**config.mk**
```make
export PLATFORM = asap7
export DESIGN_NAME = nq_bus_arbiter
export DESIGN_NICKNAME = d
export VERILOG_FILES = /design/src/rtl/nq_bus_pkg.sv /design/src/rtl/nq_bus_mux.sv /design/src/rtl/nq_bus_arbiter.sv
export SDC_FILE = /design/constraint.sdc
export NUM_CORES = 1
export LEC_CHECK = 0
export BUFFER_PORTS_ARGS = -buffer_cell BUFx2_ASAP7_75t_R
export CORE_MARGIN = 2
export CORE_UTILIZATION = 39
export CORNER = BC
export CTS_BUF_LIST = BUFx8_ASAP7_75t_R
export CTS_CLUSTER_SIZE = 10
export DETAILED_ROUTE_END_ITERATION = 6
export PLACE_DENSITY = 0.9
export SYNTH_ARGS = -nofsm -noshare
export SYNTH_HDL_FRONTEND = slang
export SYNTH_SLANG_ARGS = --single-unit
```
**constraint.sdc**
```tcl
# times in ps, capacitances in fF
create_clock -name clk -period 300 [get_ports clk]
set_input_delay 45 -clock clk [delete_from_list [all_inputs] [get_ports clk]]
set_output_delay 45 -clock clk [all_outputs]
set_load 3 [all_outputs]
```
**src/rtl/nq_bus_pkg.sv**
```systemverilog
// rtl/nq_bus_pkg.sv - shared types for the nqcpu memory bus and its arbiter
package nq_bus_pkg;

    localparam int NQ_AW = 16;
    localparam int NQ_DW = 16;

    typedef enum logic [1:0] {
        OWN_NONE = 2'd0,
        OWN_M0   = 2'd1,
        OWN_M1   = 2'd2
    } owner_t;

    typedef struct packed {
        logic [NQ_AW-1:0] addr;
        logic             re;
        logic             we;
        logic [NQ_DW-1:0] wdata;
    } bus_req_t;

    function automatic owner_t other_of(input owner_t o);
        return (o == OWN_M0) ? OWN_M1 : OWN_M0;
    endfunction

endpackage

```
**src/rtl/nq_bus_mux.sv**
```systemverilog
// rtl/nq_bus_mux.sv - combinational owner mux toward the slave and needWait fan-back
module nq_bus_mux
    import nq_bus_pkg::*;
#(
    parameter int AW = 16,
    parameter int DW = 16
) (
    input  owner_t        owner_i,
    input  logic          en_i,
    input  logic [AW-1:0] m0_addr_i,
    input  logic          m0_re_i,
    input  logic          m0_we_i,
    input  logic [DW-1:0] m0_wdata_i,
    input  logic [AW-1:0] m1_addr_i,
    input  logic          m1_re_i,
    input  logic          m1_we_i,
    input  logic [DW-1:0] m1_wdata_i,
    input  logic          needwait_i,
    output logic [AW-1:0] addr_o,
    output logic          re_o,
    output logic          we_o,
    output logic [DW-1:0] wdata_o,
    output logic          m0_wait_o,
    output logic          m1_wait_o
);

    logic req0;
    logic req1;

    always_comb begin
        req0    = m0_re_i | m0_we_i;
        req1    = m1_re_i | m1_we_i;
        addr_o  = '0;
        re_o    = 1'b0;
        we_o    = 1'b0;
        wdata_o = '0;
        case (owner_i)
            OWN_M0: begin
                addr_o  = m0_addr_i;
                we_o    = m0_we_i;
                re_o    = m0_re_i & ~m0_we_i;
                wdata_o = m0_wdata_i;
            end
            OWN_M1: begin
                addr_o  = m1_addr_i;
                we_o    = m1_we_i;
                re_o    = m1_re_i & ~m1_we_i;
                wdata_o = m1_wdata_i;
            end
            default: ;
        endcase
        // A requesting non-owner always stalls; the owner sees the slave's busy.
        m0_wait_o = en_i & req0 & ((owner_i == OWN_M0) ? needwait_i : 1'b1);
        m1_wait_o = en_i & req1 & ((owner_i == OWN_M1) ? needwait_i : 1'b1);
    end

endmodule

```
**src/rtl/nq_bus_arbiter.sv**
```systemverilog
// rtl/nq_bus_arbiter.sv - two-master round-robin arbiter for the nqcpu memory bus
module nq_bus_arbiter
    import nq_bus_pkg::*;
#(
    parameter int BURST = 4,
    parameter int AW    = 16,
    parameter int DW    = 16
) (
    input  logic          clk,
    input  logic          rst_n,
    input  logic [AW-1:0] m0_addr_i,
    input  logic          m0_re_i,
    input  logic          m0_we_i,
    input  logic [DW-1:0] m0_wdata_i,
    output logic          m0_wait_o,
    output logic [DW-1:0] m0_rdata_o,
    input  logic [AW-1:0] m1_addr_i,
    input  logic          m1_re_i,
    input  logic          m1_we_i,
    input  logic [DW-1:0] m1_wdata_i,
    output logic          m1_wait_o,
    output logic [DW-1:0] m1_rdata_o,
    output logic [AW-1:0] addr_o,
    output logic          re_o,
    output logic          we_o,
    output logic [DW-1:0] wdata_o,
    input  logic [DW-1:0] rdata_i,
    input  logic          needWait_i,
    output logic [1:0]    grant_o
);

    localparam int CW = $clog2(BURST + 1);

    owner_t        owner_q, owner_d;
    owner_t        rr_last_q, rr_last_d;
    owner_t        oth;
    logic [CW-1:0] hold_cnt_q, hold_cnt_d;
    logic          req0, req1, own_req, oth_req, burst_done;

    always_comb begin
        req0       = m0_re_i | m0_we_i;
        req1       = m1_re_i | m1_we_i;
        oth        = other_of(owner_q);
        own_req    = (owner_q == OWN_M0) ? req0 : ((owner_q == OWN_M1) ? req1 : 1'b0);
        oth_req    = (owner_q == OWN_M0) ? req1 : req0;
        burst_done = ({1'b0, hold_cnt_q} + (CW+1)'(1)) >= (CW+1)'(BURST);
        owner_d    = owner_q;
        rr_last_d  = rr_last_q;
        hold_cnt_d = hold_cnt_q;
        case (owner_q)
            OWN_NONE: begin
                if (req0 && req1)
                    owner_d = other_of(rr_last_q);
                else if (req0)
                    owner_d = OWN_M0;
                else if (req1)
                    owner_d = OWN_M1;
            end
            default: begin
                if (!own_req) begin
                    // Owner let go, with or without completing: hand over or idle.
                    owner_d = oth_req ? oth : OWN_NONE;
                end else if (!needWait_i) begin
                    if (hold_cnt_q != CW'(BURST))
                        hold_cnt_d = hold_cnt_q + CW'(1);
                    if (oth_req && burst_done)
                        owner_d = oth;
                end
            end
        endcase
        if (owner_d != owner_q) begin
            hold_cnt_d = '0;
            if (owner_q != OWN_NONE)
                rr_last_d = owner_q;
        end
    end

    always_ff @(posedge clk or negedge rst_n) begin
        if (!rst_n) begin
            owner_q    <= OWN_NONE;
            rr_last_q  <= OWN_M1;
            hold_cnt_q <= '0;
        end else begin
            owner_q    <= owner_d;
            rr_last_q  <= rr_last_d;
            hold_cnt_q <= hold_cnt_d;
        end
    end

    assign grant_o    = {owner_q == OWN_M1, owner_q == OWN_M0};
    assign m0_rdata_o = rdata_i;
    assign m1_rdata_o = rdata_i;

    nq_bus_mux #(
        .AW(AW),
        .DW(DW)
    ) u_mux (
        .owner_i    (owner_q),
        .en_i       (rst_n),
        .m0_addr_i  (m0_addr_i),
        .m0_re_i    (m0_re_i),
        .m0_we_i    (m0_we_i),
        .m0_wdata_i (m0_wdata_i),
        .m1_addr_i  (m1_addr_i),
        .m1_re_i    (m1_re_i),
        .m1_we_i    (m1_we_i),
        .m1_wdata_i (m1_wdata_i),
        .needwait_i (needWait_i),
        .addr_o     (addr_o),
        .re_o       (re_o),
        .we_o       (we_o),
        .wdata_o    (wdata_o),
        .m0_wait_o  (m0_wait_o),
        .m1_wait_o  (m1_wait_o)
    );

endmodule

```
## Word-level counts from Yosys, hierarchy flattened

Cells that the tools add are included.

- Logic and storage cells: 55
- Input port bits: 87
- Output and inout port bits: 70
- Flip-flop bits (word level): 7

- Reduce and logical (&&, ||, !) cells: 8
- Equality and inequality tests: 7
- Order comparisons: 1
- $add $sub $neg: 2
- Bitwise logic cells: 10
- Multiplexer cells: 24

Operators by type and width:

| cell | count |
|---|---|
| $pmux 16 s2 | 2 |
| $mux 2 | 10 |
| $mux 3 | 5 |
| $and 1x1->1 | 6 |
| $reduce_bool 2->1 | 3 |
| $mux 1 | 5 |
| $add 3x1->4 const B | 1 |
| $eq 2x1->1 const B | 2 |
| $ge 4x3->1 const B | 1 |
| $pmux 1 s2 | 2 |
| $reduce_and 4->1 | 1 |
| $add 3x1->3 const B | 1 |
| $ne 3x3->1 const B | 1 |
| $eq 2x2->1 const B | 1 |
| $logic_and 1x1->1 | 2 |
| $logic_not 2->1 | 1 |
| $ne 2x1->1 const B | 1 |
| $ne 2x2->1 | 1 |
| $ne 2x2->1 const B | 1 |
| $not 1->1 | 2 |
| $or 1x1->1 | 2 |
| $reduce_and 2->1 | 1 |

## Longest topological paths before layout

Gate-level depths: netlist of the first run.

- Word-level depth: 10
- Depth in mapped cells: 6
- Mapped depth without buffers: 5

## Hierarchy

Synthesis of the first run repeated with hierarchy kept, for this count alone.

- Cell total of the unflattened synthesis: 151
- Area, all modules: 17.729 um^2

By module, submodules not included:

| module | cells an instance | instances | seq. area each (um^2) | area an instance (um^2) |
|---|---|---|---|---|
| nq_bus_arbiter | 101 | 1 | 2.654 | 11.037 |
| nq_bus_mux | 50 | 1 | 0.000 | 6.692 |

## Least setup slack after synthesis of the first run

No wires, ideal clock.

- Path type: flip-flop to output port
- Start point: register owner_q[0]
- End point: output addr_o[0]
- Data arrival time: 156.1 ps
- Path buffers: 3
- Required time: 255.0 ps
- Slack: 98.9 ps
- Cell stages (with the launch flop): 7
- Cell sequence: DFFASRHQNx1 BUFx3 INVx1 AND2x2 BUFx2 BUFx2 AO22x1

- Word-level cells in the longest chain between the ends: 2
- Elaborated cells on any way between the ends: 3
- Classes of those cells: 2 x eq/ne; 1 x mux

RTL lines:

| element | line | text |
|---|---|---|
| start: declaration | nq_bus_arbiter.sv:34 | `owner_t owner_q, owner_d;` |
| start signal: assignment | nq_bus_arbiter.sv:84 | `owner_q <= owner_d;` |
| $eq 2x2->1 / $eq 2x1->1 (equally long branches) | nq_bus_mux.sv:37 | `case (owner_i)` |
| $pmux 16 s2 * | nq_bus_mux.sv:37 |  |
| end: declaration | nq_bus_arbiter.sv:23 | `output logic [AW-1:0] addr_o,` |

Every way passes the cells marked *; elsewhere a longest branch is shown, timed or not.

## Final worst setup path of the first run

- Start point: register owner_q[0]
- End point: output re_o

- Word-level cells in the longest chain between the ends: 2
- Elaborated cells on any way between the ends: 3
- Classes of those cells: 2 x eq/ne; 1 x mux

RTL lines:

| element | line | text |
|---|---|---|
| $eq 2x2->1 / $eq 2x1->1 (equally long branches) | nq_bus_mux.sv:37 |  |
| $pmux 1 s2 * | nq_bus_mux.sv:37 |  |
| end: declaration | nq_bus_arbiter.sv:24 | `output logic re_o,` |

Marked as above.

==> results.py, run 1 <==
metrics = {
    "timing": {
        "fmax_mhz": 3664,
        "clock_skew_ps": 0.6664,
        "final-hold-violation-count": 0,
        "fin_crit_sh_pct": 90.99,
        "period_needed_ps": 273.0,
        "slew_headroom_pct": 75.20,
        "finalSetupTns_ps": 0,
        "slew_viol_final": 0,
        "grt_setup_unrepaired": "false",
        "tightest_slew_ps": 79.35,
        "setup_viol": 0,
        "setup_ws_ps": 27.04,
    },
    "run_status": {
        "status": "complete, no violations",
    },
    "clock_tree": {
        "cts_hold_buf": 0,
        "cts_resized": 0,
        "clk_pin_slew_ps": 7,
        "cts_setup_buffers": 0,
        "cts_max_path_buffers": 2,
        "clock_latency_ps": 31,
        "cts_root_buf": "BUFx8",
        "cts.sinks": 7,
        "cts_buffers": 3,
        "cts_tree": "done",
        "htree_levels": 1,
    },
    "floorplan": {
        "initial_core_util_pct": 41.05,
        "io_pins": 157,
        "die-area_um2": 109.3,
        "die_y_um": 10.45,
        "core_um2": 39.57,
        "die_width_um": 10.45,
        "rows": 23,
    },
    "routing": {
        "viasPerCell": 6.558,
        "first_pass_iters": 4,
        "drtIter0Drc": 44,
        "totalWireLength_um": 628,
        "ant_nets": 0,
        "wl_per_cell_um": 2.335,
        "drc": 0,
        "vias": 1764,
    },
    "yosys": {
        "yosysMostFrequentCell": "BUFx2",
        "synth_top_flop_cell": "DFFASRHQNx1",
        "ys_seq_area_share_pct": 16.34,
        "synthArstFlopShare_pct": 100.0,
        "synth_top_area_share_pct": 27.47,
        "syn_avg_cell_area_um2": 0.1097,
        "synth_area_leader_cell": "AO22x1",
        "yosysWarnings": 1,
        "synth_common_cells": "41 x BUFx2, 34 x AO22x1, 11 x INVx1, 7 x DFFASRHQNx1",
        "yosys-top-cells-area": "AO22x1 27%, BUFx2 18%, DFFASRHQNx1 16%, OA211x2 4.3%, OA21x2 3.8%",
        "ys_ff_latch": 7,
        "synth_cell_types": 27,
        "syn_inst": 148,
        "syn-cell-area_um2": 16.24,
    },
    "final_layout": {
        "syn_to_final_growth_pct": 42.01,
        "nNetsFinal": 311,
        "n_fill_cell": 210,
        "diodes": 0,
        "drive_gt1_share_pct": 60.54,
    },
    "critical_path": {
        "slowest_stage": "DFFASRHQNx1",
        "cp_data_required_time_ps": 255,
        "start_kind": "flop",
        "worstPathCellList": "INVx1, AND2x2, AO33x2, BUFx2",
        "cp-end-kind": "output port",
        "critPathTopFamily": "flip-flops",
        "critical_path_class": "reg -> out",
        "arrival_ps": 228,
        "critPathMaxFanout": 38,
        "path_buf_inv": 2,
        "cpPeakStageDelay_ps": 58,
    },
    "global_routing": {
        "overflow": 0,
        "grt_start_max_net_pins": 39,
        "first_global_vias": 1688,
        "grt_pass1_wl_um": 897,
        "grtUsageTotal_pct": 6.652,
    },
    "placement": {
        "gp_congestion": 0.5820,
        "place_ws_ps": 67.79,
        "io_buffer_count": 108,
        "detailed_place_hpwl_um": 552.2,
    },
    "pwr": {
        "p_seq_share_pct": 14.2,
        "p_switching_w": 0.0001810,
        "sw_frac_of_total_pct": 44.52,
        "leakage_nw": 11.89,
        "ir_drop_mv": 3.804,
        "power.share.clock_pct": 14.9,
        "p_comb_share_pct": 70.9,
        "power.internal_w": 0.0002256,
        "power_density_nw_per_um2": 17630,
    },
    "flow_run": {
        "max_cap_viol_count": 0,
    },
    "worst_hold_path": {
        "min_path_type": "in -> async",
    },
}
-- metal layers --
layer | up-vias | GRT usage (%) | wire length [um]
M1 | 652 | - | -
M2 | 802 | 9.120 | 148
M3 | 184 | 10.87 | 224
M4 | 102 | 7.255 | 139
M5 | 24 | 5.737 | 103
M6 | 0 | 1.242 | 11
M7 | - | 0 | 0
-- final timing paths --
kind	slack, ps	end	start	cells past startpoint
max	27	re_o	owner_q[0]	4
min	13	hold_cnt_q[0]	rst_n	1
max reg2reg	97	hold_cnt_q[2]	owner_q[0]	4
min reg2reg	61	rr_last_q[0]	rr_last_q[0]	2
max in group asynchronous	268	rr_last_q[1]	rst_n	1
min in group clk	45	owner_q[0]	m0_re_i	3
-- final cells by class --
class                           count  area [um^2]  share of cell area, %
Multi-Input combinational cell     86        9.842                  42.67
Timing Repair Buffer              108        7.873                  34.13
Sequential cell                     7        2.654                  11.50
Tap cell                           46        1.341                  5.815
Clock buffer                        3       0.5249                  2.276
Inverter                           11       0.4811                  2.086
Tie cell                            7       0.3062                  1.327
Clock inverter                      1      0.04374                 0.1896
-- worst register-to-register path, stage by stage (launching register included) --
cell         delay (ps)
DFFASRHQNx1          58
INVx1                28
AND2x2               46
AO32x1               36
AND3x1               21
-- sequential cells by signal, indices dropped and copies added (netlist names) --
signal	count
rr_last_q	2
hold_cnt_q	3
owner_q	2
-- power groups by stage --
stage | combinational, W | clock (W) | sequential [W]
3_5_place_dp | 0.000290 | 0 | 0.0000582
4_1_cts | 0.000291 | 0.0000613 | 0.0000577
5_1_grt | 0.000302 | 0.0000633 | 0.0000586
3_3_place_gp | 0.000289 | 0 | 0.0000579
2_1_floorplan | 0.000226 | 0 | 0.0000494
6_report | 0.000288 | 0.0000606 | 0.0000579
-- cells in the final DEF, fill, tap and decap left out --
cell	count
AND2x2	5
AND3x1	5
AND4x1	1
AND5x1	1
AO21x1	6
AO22x1	34
AO32x1	1
AO33x2	1
BUFx2	108
BUFx8	3
DFFASRHQNx1	7
INVx1	12
NAND2x1	4
NOR2x1	5
NOR3x1	1
OA211x2	6
OA21x2	6
OA31x2	1
OAI21x1	1
OR2x2	2
OR3x1	1
OR3x4	2
OR4x1	1
OR5x1	1
TIEHIx1	7
XNOR2x2	1
-- cell families (layout without fill, tap and decap cells) --
kind of cell | Yosys count | after routing | synth area share [%]
AOI/OAI and AO/OA | 56 | 56 | 42.46
buffers and inverters | 54 | 123 | 22.80
and+or+nand+nor | 29 | 29 | 17.15
DFF | 7 | 7 | 16.34
other | 1 | 7 | 0.2693
xor gates and xnor gates | 1 | 1 | 0.9874
-- through the flow --
step	util, %	power, W	instances	hold WS [ps]	cell area [um^2]
floorplan	-	0.0002756	154	19.21	16.50
global placement	56.85	0.0003472	265	50.15	22.50
detailed placement	56.85	0.0003487	265	50.13	22.50
CTS	58.29	0.0004102	269	12.82	23.07
global route	58.29	0.0004243	269	12.57	23.07
finish	58.29	0.0004066	269	12.94	23.07
(Power assumes the default switching activity.)
==> run 2: changes to the inputs <==
--- a/config.mk
+++ b/config.mk
@@ -7,12 +7,14 @@
 export LEC_CHECK = 0
 export BUFFER_PORTS_ARGS = -buffer_cell BUFx2_ASAP7_75t_R
 export CORE_MARGIN = 2
-export CORE_UTILIZATION = 39
+export CORE_UTILIZATION = 40
 export CORNER = BC
 export CTS_BUF_LIST = BUFx8_ASAP7_75t_R
 export CTS_CLUSTER_SIZE = 10
 export DETAILED_ROUTE_END_ITERATION = 6
-export PLACE_DENSITY = 0.9
+export PLACE_DENSITY = 0.89
 export SYNTH_ARGS = -nofsm -noshare
 export SYNTH_HDL_FRONTEND = slang
+export SYNTH_HIERARCHICAL = 1
+export SYNTH_MINIMUM_KEEP_SIZE = 0
 export SYNTH_SLANG_ARGS = --single-unit
==> run 2 against run 1 <==
Compared with the run above: worst setup slack better by 5.3 ps; first-iteration DRC count is 20% lower; critical endpoint unchanged; routed wire length is 0.96% higher; total power is 58% higher.
==> results.py, run 2 <==
metrics = {
    "clock_tree": {
        "cts_buffers": 3,
        "cts_setup_buffers": 0,
        "cts_tree": "done",
        "cts_root_buf": "BUFx8",
        "cts_max_path_buffers": 2,
        "clock_latency_ps": 31,
        "htree_levels": 1,
        "cts.sinks": 7,
        "clk_pin_slew_ps": 7,
        "cts_resized": 0,
        "cts_hold_buf": 0,
    },
    "routing": {
        "first_pass_iters": 2,
        "m4_length_um": 77,
        "ant_nets": 0,
        "totalWireLength_um": 634,
        "drtIter0Drc": 35,
        "drc": 0,
        "wl_m3_um": 248,
        "vias": 1826,
        "viasPerCell": 6.616,
        "wl_m2_um": 167,
        "wl_per_cell_um": 2.297,
    },
    "timing": {
        "final-hold-violation-count": 0,
        "clock_skew_ps": 0.5274,
        "fmax_mhz": 3736,
        "setup_ws_ps": 32.32,
        "fin_crit_sh_pct": 89.23,
        "grt_setup_unrepaired": "false",
        "finalSetupTns_ps": 0,
        "period_needed_ps": 267.7,
        "slew_viol_final": 0,
        "setup_viol": 0,
        "slew_headroom_pct": 74.93,
        "tightest_slew_ps": 80.23,
        "whs_ps": 13.18,
    },
    "flow_run": {
        "max_cap_viol_count": 0,
    },
    "final_layout": {
        "syn_to_final_growth_pct": 36.93,
        "n_fill_cell": 245,
        "final_cell_mix": "108 x BUFx2, 30 x AO22x2, 11 x AO21x1",
        "regMostFlops": "hold_cnt_q",
        "final_common_cell": "BUFx2",
        "final_area_um2": 24.28,
        "largest_register_ffs": 3,
        "drive_gt1_share_pct": 73.68,
        "nNetsFinal": 316,
        "diodes": 0,
        "largestRegisters": "hold_cnt_q x3, owner_q x2, rr_last_q x2",
    },
    "yosys": {
        "synthArstFlopShare_pct": 100.0,
        "ys_ff_latch": 7,
        "syn_avg_cell_area_um2": 0.1174,
        "syn-cell-area_um2": 17.73,
        "syn_inst": 151,
        "ys_seq_area_share_pct": 14.97,
        "synth_common_cells": "32 x BUFx2, 30 x AO22x2, 11 x AO21x1",
        "yosysMostFrequentCell": "BUFx2",
        "yosysWarnings": 33,
        "synth_top_area_share_pct": 24.67,
        "synth_cell_types": 33,
        "synth_top_flop_cell": "DFFASRHQNx1",
        "yosys-top-cells-area": "AO22x2 25%, DFFASRHQNx1 15%, BUFx2 13%, BUFx6f 5.8%, AO21x1 5.4%",
        "synth_area_leader_cell": "AO22x2",
    },
    "floorplan": {
        "initial_core_util_pct": 41.53,
        "core_um2": 42.69,
        "die-area_um2": 113.6,
        "die_y_um": 10.66,
        "die_width_um": 10.66,
        "rows": 24,
        "io_pins": 157,
    },
    "critical_path": {
        "cp_data_required_time_ps": 255,
        "rr_startpoint": "owner_q[0]",
        "cp-end-kind": "output port",
        "start_kind": "flop",
        "cp-startpoint": "owner_q[0]",
        "critPathMaxFanout": 34,
        "arrival_ps": 223,
        "critical_path_class": "reg -> out",
    },
    "global_routing": {
        "grtUsageTotal_pct": 6.321,
        "first_global_vias": 1699,
        "grt_start_max_net_pins": 35,
        "overflow": 0,
        "grt_pass1_wl_um": 897,
    },
    "placement": {
        "detailed_place_hpwl_um": 550.7,
        "placed_area_um2": 23.71,
        "io_buffer_count": 108,
        "place_ws_ps": 72.95,
        "gp_congestion": 0.6207,
    },
    "run_status": {
        "status": "complete, no violations",
    },
    "worst_hold_path": {
        "min_path_type": "in -> async",
    },
    "pwr": {
        "leakage_nw": 13.14,
        "power_density_nw_per_um2": 26500,
        "ir_drop_mv": 4.047,
    },
}
[run 2: cell count changes after synthesis, sizes merged, moves of 2 or more]
cell / previous run / this run
OA211: 6 / 3
OA21: 6 / 4
AOI211: 0 / 2
NAND2: 4 / 2
OAI21: 1 / 3
AOI21: 0 / 2
BUF: 43 / 41
AO21: 6 / 11
OR3: 3 / 8
[run 2: worst paths after layout]
path / endpoint / slack (ps) / cells after the start
max in group asynchronous: rr_last_q[1] / 268 / 1
worst max-delay path: re_o / 32 / 5
min in group clk: owner_q[1] / 47 / 3
worst min register to register: hold_cnt_q[1] / 55 / 2
worst min-delay path: hold_cnt_q[2] / 13 / 1
worst max register to register: hold_cnt_q[2] / 104 / 5
[run 2: layer usage]
layer  track usage, %  share of wire (%)
M2              10.07                 26
M3              11.57                 39
M4              3.080                 12
M5              6.708                 22
M6             0.2236               0.16
M7                  0                  0
[run 2: report_power, final]
part / total, W / switching (W) / internal (W) / leakage, nW
clock network: 0.0000600 / 0.0000142 / 0.0000457 / 0.473
logic: 0.000503 / 0.000256 / 0.000246 / 11.9
registers: 0.0000806 / 0.0000296 / 0.0000510 / 0.778
[run 2: area by class of cell]
type	count	area, um^2	share of cell area (%)
timing repair buffer	108	7.873	32.43
multi-input combinational	91	10.85	44.68
clock inverter	1	0.04374	0.1802
clock buffer	3	0.5249	2.162
inverter	11	0.6269	2.583
sequential	7	2.654	10.93
tap	48	1.400	5.766
tie	7	0.3062	1.261
[run 2: worst max-delay path, cell delays in order, from the launching register on]
cell and delay [ps]:
DFFASRHQNx1 70, INVx2 24, INVx2 9, AND2x4 26, AO33x2 37, BUFx2 17
[run 2: kinds of logic (layout without fill, tap and decap cells)]
group	after synthesis	after routing	share of synthesized area (%)
AOI/OAI and AO/OA	60	60	43.91
xor gates and xnor gates	1	1	0.9046
adders and majority gates	1	1	0.7401
buffers and inverters	52	123	23.60
DFF	7	7	14.97
other	1	7	0.2467
and+or+nand+nor	29	29	15.63
[run 2: metrics by stage]
stage / total power, W / std cells / util [%]
finish: 0.0006434 / 276 / 56.86
global route: 0.0006677 / 276 / 56.86
CTS: 0.0006477 / 276 / 56.86
detailed placement: 0.0005860 / 272 / 55.53
global placement: 0.0005807 / 272 / 55.53
floorplan: 0.0005029 / 157 / -
==> run 3: changes to the inputs <==
--- a/config.mk
+++ b/config.mk
@@ -12,7 +12,9 @@
 export CTS_BUF_LIST = BUFx8_ASAP7_75t_R
 export CTS_CLUSTER_SIZE = 10
 export DETAILED_ROUTE_END_ITERATION = 6
+export HOLD_SLACK_MARGIN = 6.0
 export PLACE_DENSITY = 0.89
+export SKIP_LAST_GASP = 1
 export SYNTH_ARGS = -nofsm -noshare
 export SYNTH_HDL_FRONTEND = slang
 export SYNTH_HIERARCHICAL = 1
==> constraint.sdc (replaced) <==
# times in ps, capacitances in fF
create_clock -name clk -period 300 [get_ports clk]
set_input_delay 45 -clock clk [delete_from_list [all_inputs] [get_ports clk]]
set_output_delay 45 -clock clk [all_outputs]
set_load 1 [all_outputs]
==> run 3 against run 2 <==
Compared with the run above: core utilization is the same; non-clock buffer count is the same; combinational power shrank 13%; total power shrank 10%; global-route usage is essentially flat; routed wire length shrank 0.95%; design area is the same; critical path depth is the same; sequential power is essentially flat; sequential share of layout area is the same; die area is the same; flip-flop and latch count is the same; critical path type unchanged.
==> results.py, run 3 (synthesized netlist as in run 2, its figures left out) <==
metrics = {
    "run_status": {
        "status": "complete, no violations",
    },
    "timing": {
        "finalSetupTns_ps": 0,
        "period_needed_ps": 259.6,
        "slew_viol_final": 0,
        "grt_setup_unrepaired": "false",
        "setup_viol": 0,
        "slew_headroom_pct": 74.51,
        "clock_skew_ps": 0.4312,
        "fin_crit_sh_pct": 86.54,
        "fmax_mhz": 3852,
        "tightest_slew_ps": 81.57,
        "final-hold-violation-count": 0,
    },
    "floorplan": {
        "io_pins": 157,
        "die_y_um": 10.66,
        "die_width_um": 10.66,
        "rows": 24,
        "initial_core_util_pct": 41.53,
        "die-area_um2": 113.6,
        "core_um2": 42.69,
    },
    "routing": {
        "drtIter0Drc": 30,
        "wl_m2_um": 168,
        "m4_length_um": 70,
        "viasPerCell": 6.594,
        "vias": 1820,
        "wl_per_cell_um": 2.275,
        "totalWireLength_um": 628,
        "drc": 0,
        "first_pass_iters": 3,
        "ant_nets": 0,
        "wl_m3_um": 255,
    },
    "critical_path": {
        "rr_startpoint": "owner_q[0]",
        "cpPeakStageDelay_ps": 68,
        "cpMostUsedCell": "INVx2",
        "worstPathCellList": "INVx2, INVx2, AND2x4, AO33x2, BUFx2",
        "critPathMaxFanout": 34,
        "cp-end-kind": "output port",
        "cp-startpoint": "owner_q[0]",
        "critical_path_class": "reg -> out",
        "arrival_ps": 215,
        "cp_data_required_time_ps": 255,
        "start_kind": "flop",
        "slowest_stage": "DFFASRHQNx1",
    },
    "worst_hold_path": {
        "min_path_type": "in -> async",
    },
    "final_layout": {
        "drive_gt1_share_pct": 73.68,
        "n_fill_cell": 239,
        "largestRegisters": "hold_cnt_q x3, owner_q x2, rr_last_q x2",
        "diodes": 0,
        "largest_register_ffs": 3,
        "fin_cells": 276,
        "final_common_cell": "BUFx2",
        "final_cell_mix": "108 x BUFx2, 30 x AO22x2, 11 x AO21x1",
        "seqCellArea_um2": 2.654,
        "syn_to_final_growth_pct": 36.93,
        "regMostFlops": "hold_cnt_q",
        "multi_input_area_um2": 10.85,
        "nNetsFinal": 316,
    },
    "global_routing": {
        "grt_start_max_net_pins": 35,
        "grtUsageTotal_pct": 6.302,
        "first_global_vias": 1754,
        "overflow": 0,
        "grt_pass1_wl_um": 908,
    },
    "placement": {
        "place_inst": 272,
        "detailed_place_hpwl_um": 554.6,
        "io_buffer_count": 108,
        "gp_congestion": 0.6228,
    },
    "clock_tree": {
        "cts_tree": "done",
        "cts_root_buf": "BUFx8",
        "cts_hold_buf": 0,
        "cts_max_path_buffers": 2,
        "clock_latency_ps": 31,
        "cts.sinks": 7,
        "htree_levels": 1,
        "cts_resized": 0,
        "clk_pin_slew_ps": 7,
        "cts_buffers": 3,
        "cts_setup_buffers": 0,
    },
    "flow_run": {
        "max_cap_viol_count": 0,
    },
    "pwr": {
        "power_density_nw_per_um2": 23740,
        "leakage_nw": 13.14,
        "ir_drop_mv": 3.330,
    },
}
run 3: cell counts in the layout (fill, tap and decap cells not counted):
No cell type changed its count.
run 3: cell type report:
class,count,area share [%]
multi-input combinational,91,44.68
timing repair buffer,108,32.43
sequential,7,10.93
tap,48,5.766
inverter,11,2.583
clock buffer,3,2.162
tie,7,1.261
clock inverter,1,0.1802
run 3: path summary, 6_finish.rpt:
kind                                 endpoint  slack (ps)  depth (start not counted)
min in group clk                   owner_q[1]          49                          3
max in group asynchronous        rr_last_q[1]         267                          1
worst max-delay path                     re_o          40                          5
worst min-delay path               owner_q[1]          13                          1
worst min register to register  hold_cnt_q[1]          54                          2
worst max register to register  hold_cnt_q[2]         105                          5
run 3: layer usage:
layer / vias up / part of all wire [%] / GRT usage (%)
M1: 667 / - / -
M2: 876 / 27 / 9.940
M3: 142 / 41 / 12.01
M4: 126 / 11 / 2.973
M5: 9 / 21 / 6.266
M6: 0 / 0.16 / 0.2236
M7: - / 0 / 0
run 3: through the flow:
stage | hold slack (ps) | util [%] | setup slack, ps | total power [W] | area, um^2
3_5_place_dp | 50.06 | 55.53 | 76.18 | 0.0005191 | 23.71
4_1_cts | 13.62 | 56.86 | 42.94 | 0.0005802 | 24.28
6_report | 13.50 | 56.86 | 40.38 | 0.0005763 | 24.28
5_1_grt | 13.90 | 56.86 | 33.66 | 0.0006029 | 24.28
2_1_floorplan | 19.21 | - | 132.2 | 0.0004302 | 17.99
3_3_place_gp | 50.19 | 55.53 | 78.79 | 0.0005147 | 23.71
run 3: worst max-delay path: cells and delay by family (launching register included):
family                 cells  cell delay, ps
buffers and inverters      3              47
AO/OA/AOI/OAI              1              36
AND/OR/NAND/NOR            1              27
flip-flops                 1              68
run 3: power by group:
part	internal, W	total [W]	switching, W	leakage (nW)
Sequential	0.0000509	0.0000804	0.0000295	0.778
Clock	0.0000457	0.0000599	0.0000141	0.473
Combinational	0.000244	0.000436	0.000192	11.9
Total	0.000341	0.000576	0.000236	13.1
